--- src/rtl/fir_out_stage.sv ---
// fir_out_stage: round, saturate and decimate FIR results into a show-ahead FIFO; FIR_OUT_CONVERGENT_EN selects round-half-to-even
module fir_out_stage #(
  parameter int IN_WIDTH   = 37,
  parameter int OUT_WIDTH  = 16,
  parameter int FRAC_SHIFT = 15,
  parameter int DECIM      = 1,
  parameter int FIFO_DEPTH = 8
) (
  input  logic                          clk,
  input  logic                          rst,
  input  logic [IN_WIDTH-1:0]           y_in,
  input  logic                          y_valid,
  output logic signed [OUT_WIDTH-1:0]   d_out,
  output logic                          d_valid,
  input  logic                          d_ready,
  output logic [$clog2(FIFO_DEPTH):0]   fifo_count,
  output logic                          sat_flag,
  output logic                          ovf_flag,
  input  logic                          clr_flags
);
  localparam int RW = IN_WIDTH + 1 - FRAC_SHIFT;
  localparam int AW = $clog2(FIFO_DEPTH);
  localparam int CW = AW + 1;
  localparam logic [IN_WIDTH:0] HALF = (IN_WIDTH+1)'(1) << (FRAC_SHIFT - 1);
  logic signed [IN_WIDTH:0] sum;
  logic tie;
  logic [RW-1:0] r, s1_r;
  logic s1_v, s2_v, sat, keep, full, push, pop;
  logic [OUT_WIDTH-1:0] clamp, s2_d;
  logic [3:0] dcnt;
  logic [OUT_WIDTH-1:0] mem [FIFO_DEPTH];
  logic [AW-1:0] wptr, rptr, rptr_n;
  logic [CW-1:0] cnt_n;
  // rounding: add half an LSB in a one-bit-wider sum, then drop the fraction; a tie is forced even when convergent
  always_comb begin
    sum = $signed({y_in[IN_WIDTH-1], y_in} + HALF);
`ifdef FIR_OUT_CONVERGENT_EN
    tie = y_in[FRAC_SHIFT-1:0] == HALF[FRAC_SHIFT-1:0];
`else
    tie = 1'b0;
`endif
    r = RW'(sum >>> FRAC_SHIFT) & ~RW'(tie);
  end
  // clamp, decimation keep decision and FIFO push/pop bookkeeping
  always_comb begin
    sat = !(&s1_r[RW-1:OUT_WIDTH-1]) && |s1_r[RW-1:OUT_WIDTH-1];
    clamp = sat ? {s1_r[RW-1], {(OUT_WIDTH-1){~s1_r[RW-1]}}} : s1_r[OUT_WIDTH-1:0];
    keep = s1_v && dcnt == '0;
    d_valid = fifo_count != '0;
    pop = d_valid && d_ready;
    full = fifo_count == CW'(FIFO_DEPTH);
    push = s2_v && (!full || pop);
    cnt_n = fifo_count + CW'(push) - CW'(pop);
    rptr_n = rptr + AW'(pop);
  end
  // two-stage pipeline, decimation counter and saturation flag
  always_ff @(posedge clk) begin
    if (rst) begin
      s1_v <= 1'b0;
      s1_r <= '0;
      s2_v <= 1'b0;
      s2_d <= '0;
      dcnt <= '0;
      sat_flag <= 1'b0;
    end else begin
      s1_v <= y_valid;
      s1_r <= r;
      s2_v <= keep;
      s2_d <= clamp;
      dcnt <= s1_v ? (dcnt == 4'(DECIM - 1) ? '0 : dcnt + 4'd1) : dcnt;
      sat_flag <= (keep && sat) || (sat_flag && !clr_flags);
    end
  end
  // FIFO pointers, occupancy, registered head sample and overflow flag
  always_ff @(posedge clk) begin
    if (rst) begin
      wptr <= '0;
      rptr <= '0;
      fifo_count <= '0;
      d_out <= '0;
      ovf_flag <= 1'b0;
    end else begin
      wptr <= wptr + AW'(push);
      rptr <= rptr_n;
      fifo_count <= cnt_n;
      d_out <= cnt_n != '0 ? ((push && rptr_n == wptr) ? s2_d : mem[rptr_n]) : d_out;
      ovf_flag <= (s2_v && full && !pop) || (ovf_flag && !clr_flags);
    end
  end
  // sample storage
  always_ff @(posedge clk) begin
    if (push) mem[wptr] <= s2_d;
  end
endmodule

--- config.mk ---
export PLATFORM = ihp-sg13g2
export DESIGN_NAME = fir_out_stage
export DESIGN_NICKNAME = d
export VERILOG_FILES = /design/src/rtl/fir_out_stage.sv
export SDC_FILE = /design/constraint.sdc
export NUM_CORES = 1
export LEC_CHECK = 0
export BUFFER_PORTS_ARGS = -buffer_cell sg13g2_buf_4
export CAP_MARGIN = 20
export CORE_MARGIN = 20
export CORE_UTILIZATION = 47
export CTS_BUF_LIST = sg13g2_buf_16
export CTS_CLUSTER_SIZE = 7
export DETAILED_ROUTE_END_ITERATION = 10
export PLACE_DENSITY = 0.69
export SETUP_SLACK_MARGIN = 0.1
export SYNTH_ARGS = -nofsm -noshare
export SYNTH_HDL_FRONTEND = slang
export SYNTH_SLANG_ARGS = --single-unit
--- constraint.sdc ---
create_clock -name clk -period 1.3 [get_ports clk]
set_input_delay 0.13 -clock clk [delete_from_list [all_inputs] [get_ports clk]]
set_output_delay 0.13 -clock clk [all_outputs]
set_load 0.05 [all_outputs]
==> metrics.cfg, run 1 <==
[worst_setup_path]
critPathKind = register to register
worst-endpoint-required_ps = 1430
crit_arrival_ps = 1540
reg2reg_depth = 14
critPathLaunchType = register
endpoint_kind = register
cp_max_fo = 3
rrSetupSlack_ps = -110

[logic_synthesis]
ys_warn_count = 1
ys.flop_type = dfrbpq_1
netlist_instances = 963
ys_types = 36
synth_area_per_cell_um2 = 19.7
synth_seq_area_share_pct = 51.9
synth_seq_cells = 201
synth.cell_area_um2 = 19000

[grt]
grt_pass1_vias = 8018
antenna_found_initial = 0
metal4_usage_pct = 0.0450
grtUsagemetal2_pct = 18.2
grt_busiest_layer = Metal2
grt_overflow = 0
grt_max_degree = 9
grt_use_total_pct = 7.70
metal3_usage_pct = 13.0
grt_pass1_wl_mm = 52.7

[pwr]
clockPowerShare_pct = 38.7
sw_frac_of_total_pct = 17.1
ir_drop_v = 0.0112
power_density_nw_per_um2 = 693
combPwrFrac_pct = 8.2
p_leak_nw = 1110
power_switching_mw = 2.92
power_mw = 17.0
internal_power_mw = 14.1
seqPwrFrac_pct = 53.0

[die]
dieHeight_um = 241
io_pins = 65
taps = 0
rows = 52
start_util_pct = 48.1
core_um2 = 39400
dieArea_um2 = 58000
die_w_um = 241

[sta]
worst_pin_slew_ps = 282
setup_viol = 95
hold_slack_ps = 35.1
report.final.slew_viol_count = 0
timing.fmax_mhz = 710
min_period_ps = 1410
final.setup.worst_slack_ps = -109
min_period_over_period_pct = 108
maxSlewHeadroom_pct = 88.8
fanout_violations = 0
rsz0062_at_grt = true
final.setup_skew_ps = 5.73
finalHoldViolCount = 0

[clock_tree]
cts.path.max_buffers = 3
cts_tree = built
numCtsBuffers = 38
clock-sinks = 201
clock_latency_ps = 250
clk_pin_slew_worst_paths_ps = 20
cts_root_buffer = buf_16
htree_levels = 3

[detailed_routing]
first_iter_violations = 345
vias_per_cell = 5.53
firstDrtPassIters = 4
drc_errors = 0
vias = 7563
wl_per_cell_um = 24.5
routed_wl_mm = 33.4
postRouteAntennaNets = 0

[hold_path]
hold_depth = 2
min_path_type = primary input to register

[final_layout]
fillers = 1951
nets = 1405
multiInputGateArea_um2 = 8060
diodes = 0
area_delta_synth_final_pct = 29.8
regArea_um2 = 9860
final_layout_size_suffix_gt1_share_pct = 14.5

[run_status]
status = finished with violations
failed_checks = setup timing

[flow_run]
max-cap-violations = 0

[place]
dp_hpwl_mm = 24.8
io_buffer_count = 50
gp_congestion = 0.507
dp_slack_ps = -107

[worst paths after layout]
kind / from / end
worst max register to register: fifo_count[2]$_SDFF_PP0_ / rptr[1]$_SDFF_PP0_
worst min register to register: s1_r[13]$_SDFF_PP0_ / s2_d[13]$_SDFF_PP0_
worst min-delay path: y_valid / s1_v$_SDFF_PP0_
worst max-delay path: fifo_count[2]$_SDFF_PP0_ / rptr[1]$_SDFF_PP0_
[state kept, by name, indices dropped and copies added (netlist names)]
signal,count
wptr,3
s1_v,1
d_out,16
s2_d,16
mem,128
rptr,3
sat_flag,1
ovf_flag,1
s1_r,23
s2_v,1
dcnt,4
fifo_count,4
[final cells by class]
cell class              count  area share, %
clock inverters             3         0.0738
inverters                  26          0.605
repair buffers            258           13.0
tie cells                 201           5.93
multi-input cells         637           32.8
flip-flops and latches    201           40.1
clock buffers              41           7.56
[worst max-delay path: stages (launching register included)]
cell	delay, ps
dfrbpq_2	190
nor4_2	200
inv_4	70
buf_8	80
nand3_1	50
buf_1	80
buf_1	60
buf_1	70
buf_1	60
buf_1	60
buf_1	60
buf_1	70
buf_1	70
xor2_1	110
nor2_1	40
[kinds of logic after synthesis]
family / count (synthesis) / synth area share (%)
XOR/XNOR: 36 / 2.76
AO/OA/AOI/OAI: 177 / 9.06
other: 1 / 0.0383
buffers and inverters: 124 / 5.80
flip-flops: 201 / 51.9
multiplexers: 161 / 17.1
AND/OR/NAND/NOR: 263 / 13.3
[repair_timing]
| item | 4_1_cts | 5_1_grt |
|---|---|---|
| hold buffers | 0 | 0 |
| endpoints found under the setup margin | 142 | 146 |
| resized for setup | 24 | 18 |
| pin swaps | 12 | 26 |
| setup buffers | 16 | 11 |
[through the flow]
stage	cell area (um2)	setup TNS [ps]	utilization (%)	instances
global route	24600	-11820	62.4	1367
global placement	22200	-1930	56.3	1294
finish	24600	-3360	62.4	1367
CTS	24400	-944	61.8	1356
floorplan	20500	-9240	-	1163
detailed placement	22200	-3170	56.4	1296
[power by group through the flow]
stage          Sequential, mW  Combinational [mW]  Clock [mW]
2_1_floorplan            9.14               0.820           0
3_3_place_gp             9.09                1.32           0
5_1_grt                  9.06                1.54        6.91
3_5_place_dp             9.09                1.33           0
6_report                 9.03                1.41        6.61
4_1_cts                  9.04                1.38        6.66
[layout by cell type (no fill, tap or decap), types with 5 or more instances in the layout]
| master | n |
|---|---|
| tiehi | 201 |
| dfrbpq_1 | 196 |
| mux2_1 | 145 |
| buf_1 | 125 |
| a21oi_1 | 86 |
| o21ai_1 | 68 |
| buf_4 | 65 |
| nand2b_1 | 52 |
| buf_16 | 46 |
| buf_8 | 38 |
| nor2_1 | 34 |
| and2_1 | 34 |
| nand3_1 | 32 |
| inv_1 | 26 |
| buf_2 | 25 |
| xor2_1 | 21 |
| and3_1 | 19 |
| nand3b_1 | 18 |
| or2_1 | 18 |
| a221oi_1 | 18 |
| mux4_1 | 16 |
| xnor2_1 | 15 |
| nand2_1 | 11 |
| nor2b_1 | 9 |
| nand4_1 | 7 |
| nor3_1 | 5 |
| nor3_2 | 5 |
| nor4_1 | 5 |
| dfrbpq_2 | 5 |
[routing by layer]
layer	routed length (um)	part of all wire, %	up-vias
Metal4	610	1.8	2
Metal5	11	0.033	-
Metal3	15400	46	108
Metal2	17400	52	3302
Metal1	-	-	4151
[Yosys cell counts, types with 2 or more instances]
master / n / share of area (%)
or3_1: 2 / 0.13
inv_1: 25 / 0.72
a21oi_1: 86 / 4.1
o21ai_1: 68 / 3.3
buf_2: 19 / 0.91
nand3_1: 32 / 1.5
nor4_2: 2 / 0.23
a221oi_1: 18 / 1.4
xor2_1: 21 / 1.6
a22oi_1: 3 / 0.17
buf_1: 53 / 2.0
and3_1: 20 / 1.3
and2_1: 35 / 1.7
buf_4: 24 / 1.8
mux2_1: 145 / 14
nor2b_1: 10 / 0.48
nand4_1: 7 / 0.40
nor3_1: 9 / 0.43
buf_8: 2 / 0.25
nor4_1: 6 / 0.34
nand3b_1: 18 / 1.2
nand2b_1: 52 / 2.5
or2_1: 18 / 0.86
mux4_1: 16 / 3.2
and4_1: 2 / 0.15
xnor2_1: 15 / 1.1
dfrbpq_1: 201 / 52
nand2_1: 12 / 0.46
nor2_1: 35 / 1.3
Power figures use the tool's default switching activity.
==> inputs of run 2 (changes only) <==
Settings changed: REMOVE_ABC_BUFFERS set to 1.
==> metrics.cfg, run 2 (synthesized netlist as in run 1, its figures left out) <==
[run_status]
status = finished with violations
failed_checks = setup timing

[die]
io_pins = 65
start_util_pct = 48.1
rows = 52
die_w_um = 241
core_um2 = 39400
taps = 0
dieArea_um2 = 58000
dieHeight_um = 241

[place]
dp_hpwl_mm = 25.3
dp_slack_ps = -199
gp_congestion = 0.506
io_buffer_count = 50

[final_layout]
nets = 1398
final_common_cell = tiehi
fillers = 1889
area_delta_synth_final_pct = 31.6
top_regs = mem: 128 flops, s1_r: 23 flops
final_layout_size_suffix_gt1_share_pct = 15.6
post-route-util_pct = 63.3
largest_reg_flops = 128
diodes = 0
largest-register = mem
layout.cells.most_common_list = tiehi, dfrbpq_1, mux2_1, buf_1, a21oi_1

[worst_setup_path]
endpoint_kind = register
worst-endpoint-required_ps = 1420
critPathKind = register to register
crit_arrival_ps = 1490
cpPeakStageDelay_ps = 280
critPathLaunchType = register
reg2reg_depth = 8
cp_max_fo = 8
cp_cell_sequence = inv_1 > nor4_1 > nor3_2 > nand4_1 > buf_4 > buf_8 > o21ai_1 > a21oi_1
slowest_stage = dfrbpq_1

[detailed_routing]
drc_errors = 0
routed_wl_mm = 34.6
postRouteAntennaNets = 0
vias_per_cell = 5.56
first_iter_violations = 316
firstDrtPassIters = 4
wl_per_cell_um = 25.5
vias = 7556

[sta]
fanout_violations = 0
min_period_ps = 1370
timing.fmax_mhz = 731
worst_pin_slew_ps = 280
maxSlewHeadroom_pct = 88.8
min_period_over_period_pct = 105
rsz0062_at_grt = true
final.setup.worst_slack_ps = -67.7
setup_viol = 16
final.setup_skew_ps = 8.90
finalHoldViolCount = 0
report.final.slew_viol_count = 0

[clock_tree]
clock-sinks = 201
htree_levels = 3
cts_root_buffer = buf_16
cts.path.max_buffers = 3
cts_tree = built
clock_latency_ps = 260
clk_pin_slew_worst_paths_ps = 20
numCtsBuffers = 38

[grt]
grt_overflow = 0
grt_use_total_pct = 7.86
antenna_found_initial = 0
grt_max_degree = 9
grt_pass1_wl_mm = 53.7
grt_pass1_vias = 7976

[hold_path]
min_path_type = primary input to register
hold_depth = 2

[pwr]
ir_drop_v = 0.0177
p_leak_nw = 1100
power_density_nw_per_um2 = 685

[flow_run]
max-cap-violations = 0

==> run 2: repair_timing <==
item                                   in CTS  in global routing
hold buffers                                0                  2
setup buffers                              22                  7
setup endpoints to repair                 146                148
endpoints found under the hold margin       0                  2
pin swaps                                  17                 16
resized for setup                          37                 28
==> run 2: area by class of cell <==
class,instances,area (um2),area share (%)
Inverter,26,147,0.589
Clock inverter,1,7.26,0.0291
Sequential cell,201,9850,39.5
Clock buffer,41,1860,7.45
Multi-Input combinational cell,637,8080,32.4
Tie cell,201,1460,5.85
Timing Repair Buffer,251,3550,14.2
==> run 2: metal layers <==
| layer | GRT usage [%] | vias to the layer above | part of all wire, % | routed length, um |
|---|---|---|---|---|
| Metal1 | - | 4137 | - | - |
| Metal2 | 19.7 | 3324 | 56 | 19200 |
| Metal3 | 12.5 | 95 | 43 | 14800 |
| Metal4 | 0 | 0 | 1.4 | 484 |
| Metal5 | 0 | - | 0 | 0 |
==> run 2: per-stage QoR <==
step	instances	area, um2	power [mW]	hold slack, ps	setup TNS (ps)
after floorplan	1065	19500	9.87	183	-98140
after global placement	1285	22200	10.4	276	-3520
after detailed placement	1285	22200	10.4	281	-10620
after CTS	1349	24500	17.1	10.1	-441
after global routing	1358	25000	17.6	33.2	-6530
final	1358	25000	17.1	77.1	-832
==> run 2: critical path: cells and delay by family (launching register included) <==
family | cells | cell delay (ps)
and+or+nand+nor | 3 | 410
buffers and inverters | 3 | 410
AOI/OAI and AO/OA | 2 | 140
DFF | 1 | 280
==> run 2: power breakdown <==
part	switching, mW	internal, mW
clock	2.03	4.59
combinational	0.739	0.703
sequential	0.162	8.87
==> run 2: worst paths after layout <==
kind                       from               endpoint  slack, ps
max          wptr[2]$_SDFF_PP0_  d_out[1]$_SDFFE_PP0P_        -70
min                         rst     rptr[2]$_SDFF_PP0_         80
max reg2reg  wptr[2]$_SDFF_PP0_  d_out[1]$_SDFFE_PP0P_        -70
min reg2reg  s1_r[0]$_SDFF_PP0_     s2_d[0]$_SDFF_PP0_        290
==> inputs of run 3 (changes only) <==
==> constraint.sdc (replaced) <==
create_clock -name clk -period 1.3 [get_ports clk]
set_input_delay 0.195 -clock clk [delete_from_list [all_inputs] [get_ports clk]]
set_output_delay 0.195 -clock clk [all_outputs]
set_load 0.05 [all_outputs]
==> metrics.cfg, run 3 (synthesized netlist as in run 1, its figures left out) <==
[run_status]
status = finished with violations
failed_checks = setup timing

[final_layout]
largest-register = mem
largest_reg_flops = 128
top_regs = mem: 128 flops, s1_r: 23 flops
nets = 1395
fillers = 1894
final_layout_size_suffix_gt1_share_pct = 14.6
final_common_cell = tiehi
post-route-util_pct = 62.4
layout.cells.most_common_list = tiehi, dfrbpq_1, mux2_1, buf_1, a21oi_1
area_delta_synth_final_pct = 29.7
diodes = 0
stdcell_area_um2 = 24600

[sta]
min_period_over_period_pct = 105
min_period_ps = 1370
timing.fmax_mhz = 731
report.final.slew_viol_count = 0
final.setup.worst_slack_ps = -68.8
final.setup_skew_ps = 4.33
worst_pin_slew_ps = 259
fanout_violations = 0
maxSlewHeadroom_pct = 89.7
rsz0062_at_grt = true
finalHoldViolCount = 0
hold_slack_ps = 98.7
setup_viol = 26

[pwr]
ir_drop_v = 0.00890
power_mw = 17.0
p_leak_nw = 1120
power_density_nw_per_um2 = 693

[detailed_routing]
vias = 7503
postRouteAntennaNets = 0
drc_errors = 0
firstDrtPassIters = 5
vias_per_cell = 5.54
routed_wl_mm = 33.5
first_iter_violations = 329
wl_per_cell_um = 24.7

[clock_tree]
cts_tree = built
htree_levels = 3
clock-sinks = 201
cts.path.max_buffers = 3
numCtsBuffers = 38
clock_latency_ps = 250
cts_root_buffer = buf_16
clk_pin_slew_worst_paths_ps = 20

[worst_setup_path]
endpoint_kind = register
reg2reg_to = d_out[8]$_SDFFE_PP0P_
critPathKind = register to register
critPathLaunchType = register
reg2reg_depth = 10
crit_arrival_ps = 1490
worst-endpoint-required_ps = 1420
rrSetupSlack_ps = -70
cp_max_fo = 6
r2r-start = fifo_count[2]$_SDFF_PP0_

[die]
rows = 52
dieArea_um2 = 58000
start_util_pct = 48.1
taps = 0
core_um2 = 39400
dieHeight_um = 241
die_w_um = 241
io_pins = 65

[place]
post_dp_cell_area_um2 = 22400
gp_congestion = 0.507
io_buffer_count = 50
dp_hpwl_mm = 25.3
dp_slack_ps = -223

[hold_path]
min_path_type = primary input to register
hold_depth = 2
min_to = s1_v$_SDFF_PP0_
worstHoldStart = y_valid

[grt]
grt_pass1_wl_mm = 53.1
grt_overflow = 0
metal3_usage_pct = 12.6
grt_use_total_pct = 7.74
antenna_found_initial = 0
grtUsagemetal2_pct = 19.0
grt_max_degree = 9
metal4_usage_pct = 0
grt_pass1_vias = 7931
grt_busiest_layer = Metal2

[flow_run]
max-cap-violations = 0

[run 3: per-layer routing]
layer | part of all wire [%] | vias to the layer above | wire [um]
Metal1 | - | 4132 | -
Metal2 | 54 | 3283 | 18100
Metal3 | 44 | 88 | 14800
Metal4 | 1.7 | 0 | 578
Metal5 | 0 | - | 0
[run 3: through the flow]
step	std cells	setup TNS [ps]
after floorplan	1065	-98410
after global placement	1296	-5580
after detailed placement	1297	-10880
after CTS	1352	-528
after global routing	1355	-6740
final	1355	-870
[run 3: area by class of cell]
| type | instances | area [um2] | share of cell area (%) |
|---|---|---|---|
| Inverter | 26 | 147 | 0.598 |
| Tie cell | 201 | 1460 | 5.93 |
| Multi-Input combinational cell | 637 | 8060 | 32.8 |
| Clock inverter | 1 | 7.26 | 0.0295 |
| Sequential cell | 201 | 9850 | 40.1 |
| Timing Repair Buffer | 248 | 3210 | 13.1 |
| Clock buffer | 41 | 1860 | 7.56 |
[run 3: worst max-delay path, cell delays in order (launching register included)]
cell and delay (ps):
dfrbpq_2 190, nor4_2 130, buf_2 110, inv_4 30, nand2_2 60, buf_8 100
buf_1 80, mux2_1 160, a221oi_1 150, o21ai_1 110, a21oi_1 100
[run 3: worst max-delay path by stage]
stage | from | endpoint | cells past startpoint
after floorplan | rptr[2]$_SDFF_PP0_ | d_out[0]$_SDFFE_PP0P_ | 6
after global placement | d_ready | mem[4][7]$_DFFE_PP_ | 7
after detailed placement | d_ready | mem[4][2]$_DFFE_PP_ | 7
after CTS | fifo_count[2]$_SDFF_PP0_ | d_out[15]$_SDFFE_PP0P_ | 10
after global routing | fifo_count[2]$_SDFF_PP0_ | d_out[15]$_SDFFE_PP0P_ | 10
final | fifo_count[2]$_SDFF_PP0_ | d_out[8]$_SDFFE_PP0P_ | 10
[run 3: report_power, final]
group          total (mW)  internal (mW)  switching [mW]
logic                1.41          0.677           0.731
clock network        6.61           4.59            2.02
registers            9.03           8.87           0.164
total                17.0           14.1            2.91
[run 3: what timing repair did]
| item | CTS | global route |
|---|---|---|
| gates resized for setup | 27 | 9 |
| pin swaps | 9 | 2 |
| hold buffers | 0 | 0 |
| setup endpoints to repair | 146 | 150 |
| setup buffers | 13 | 3 |
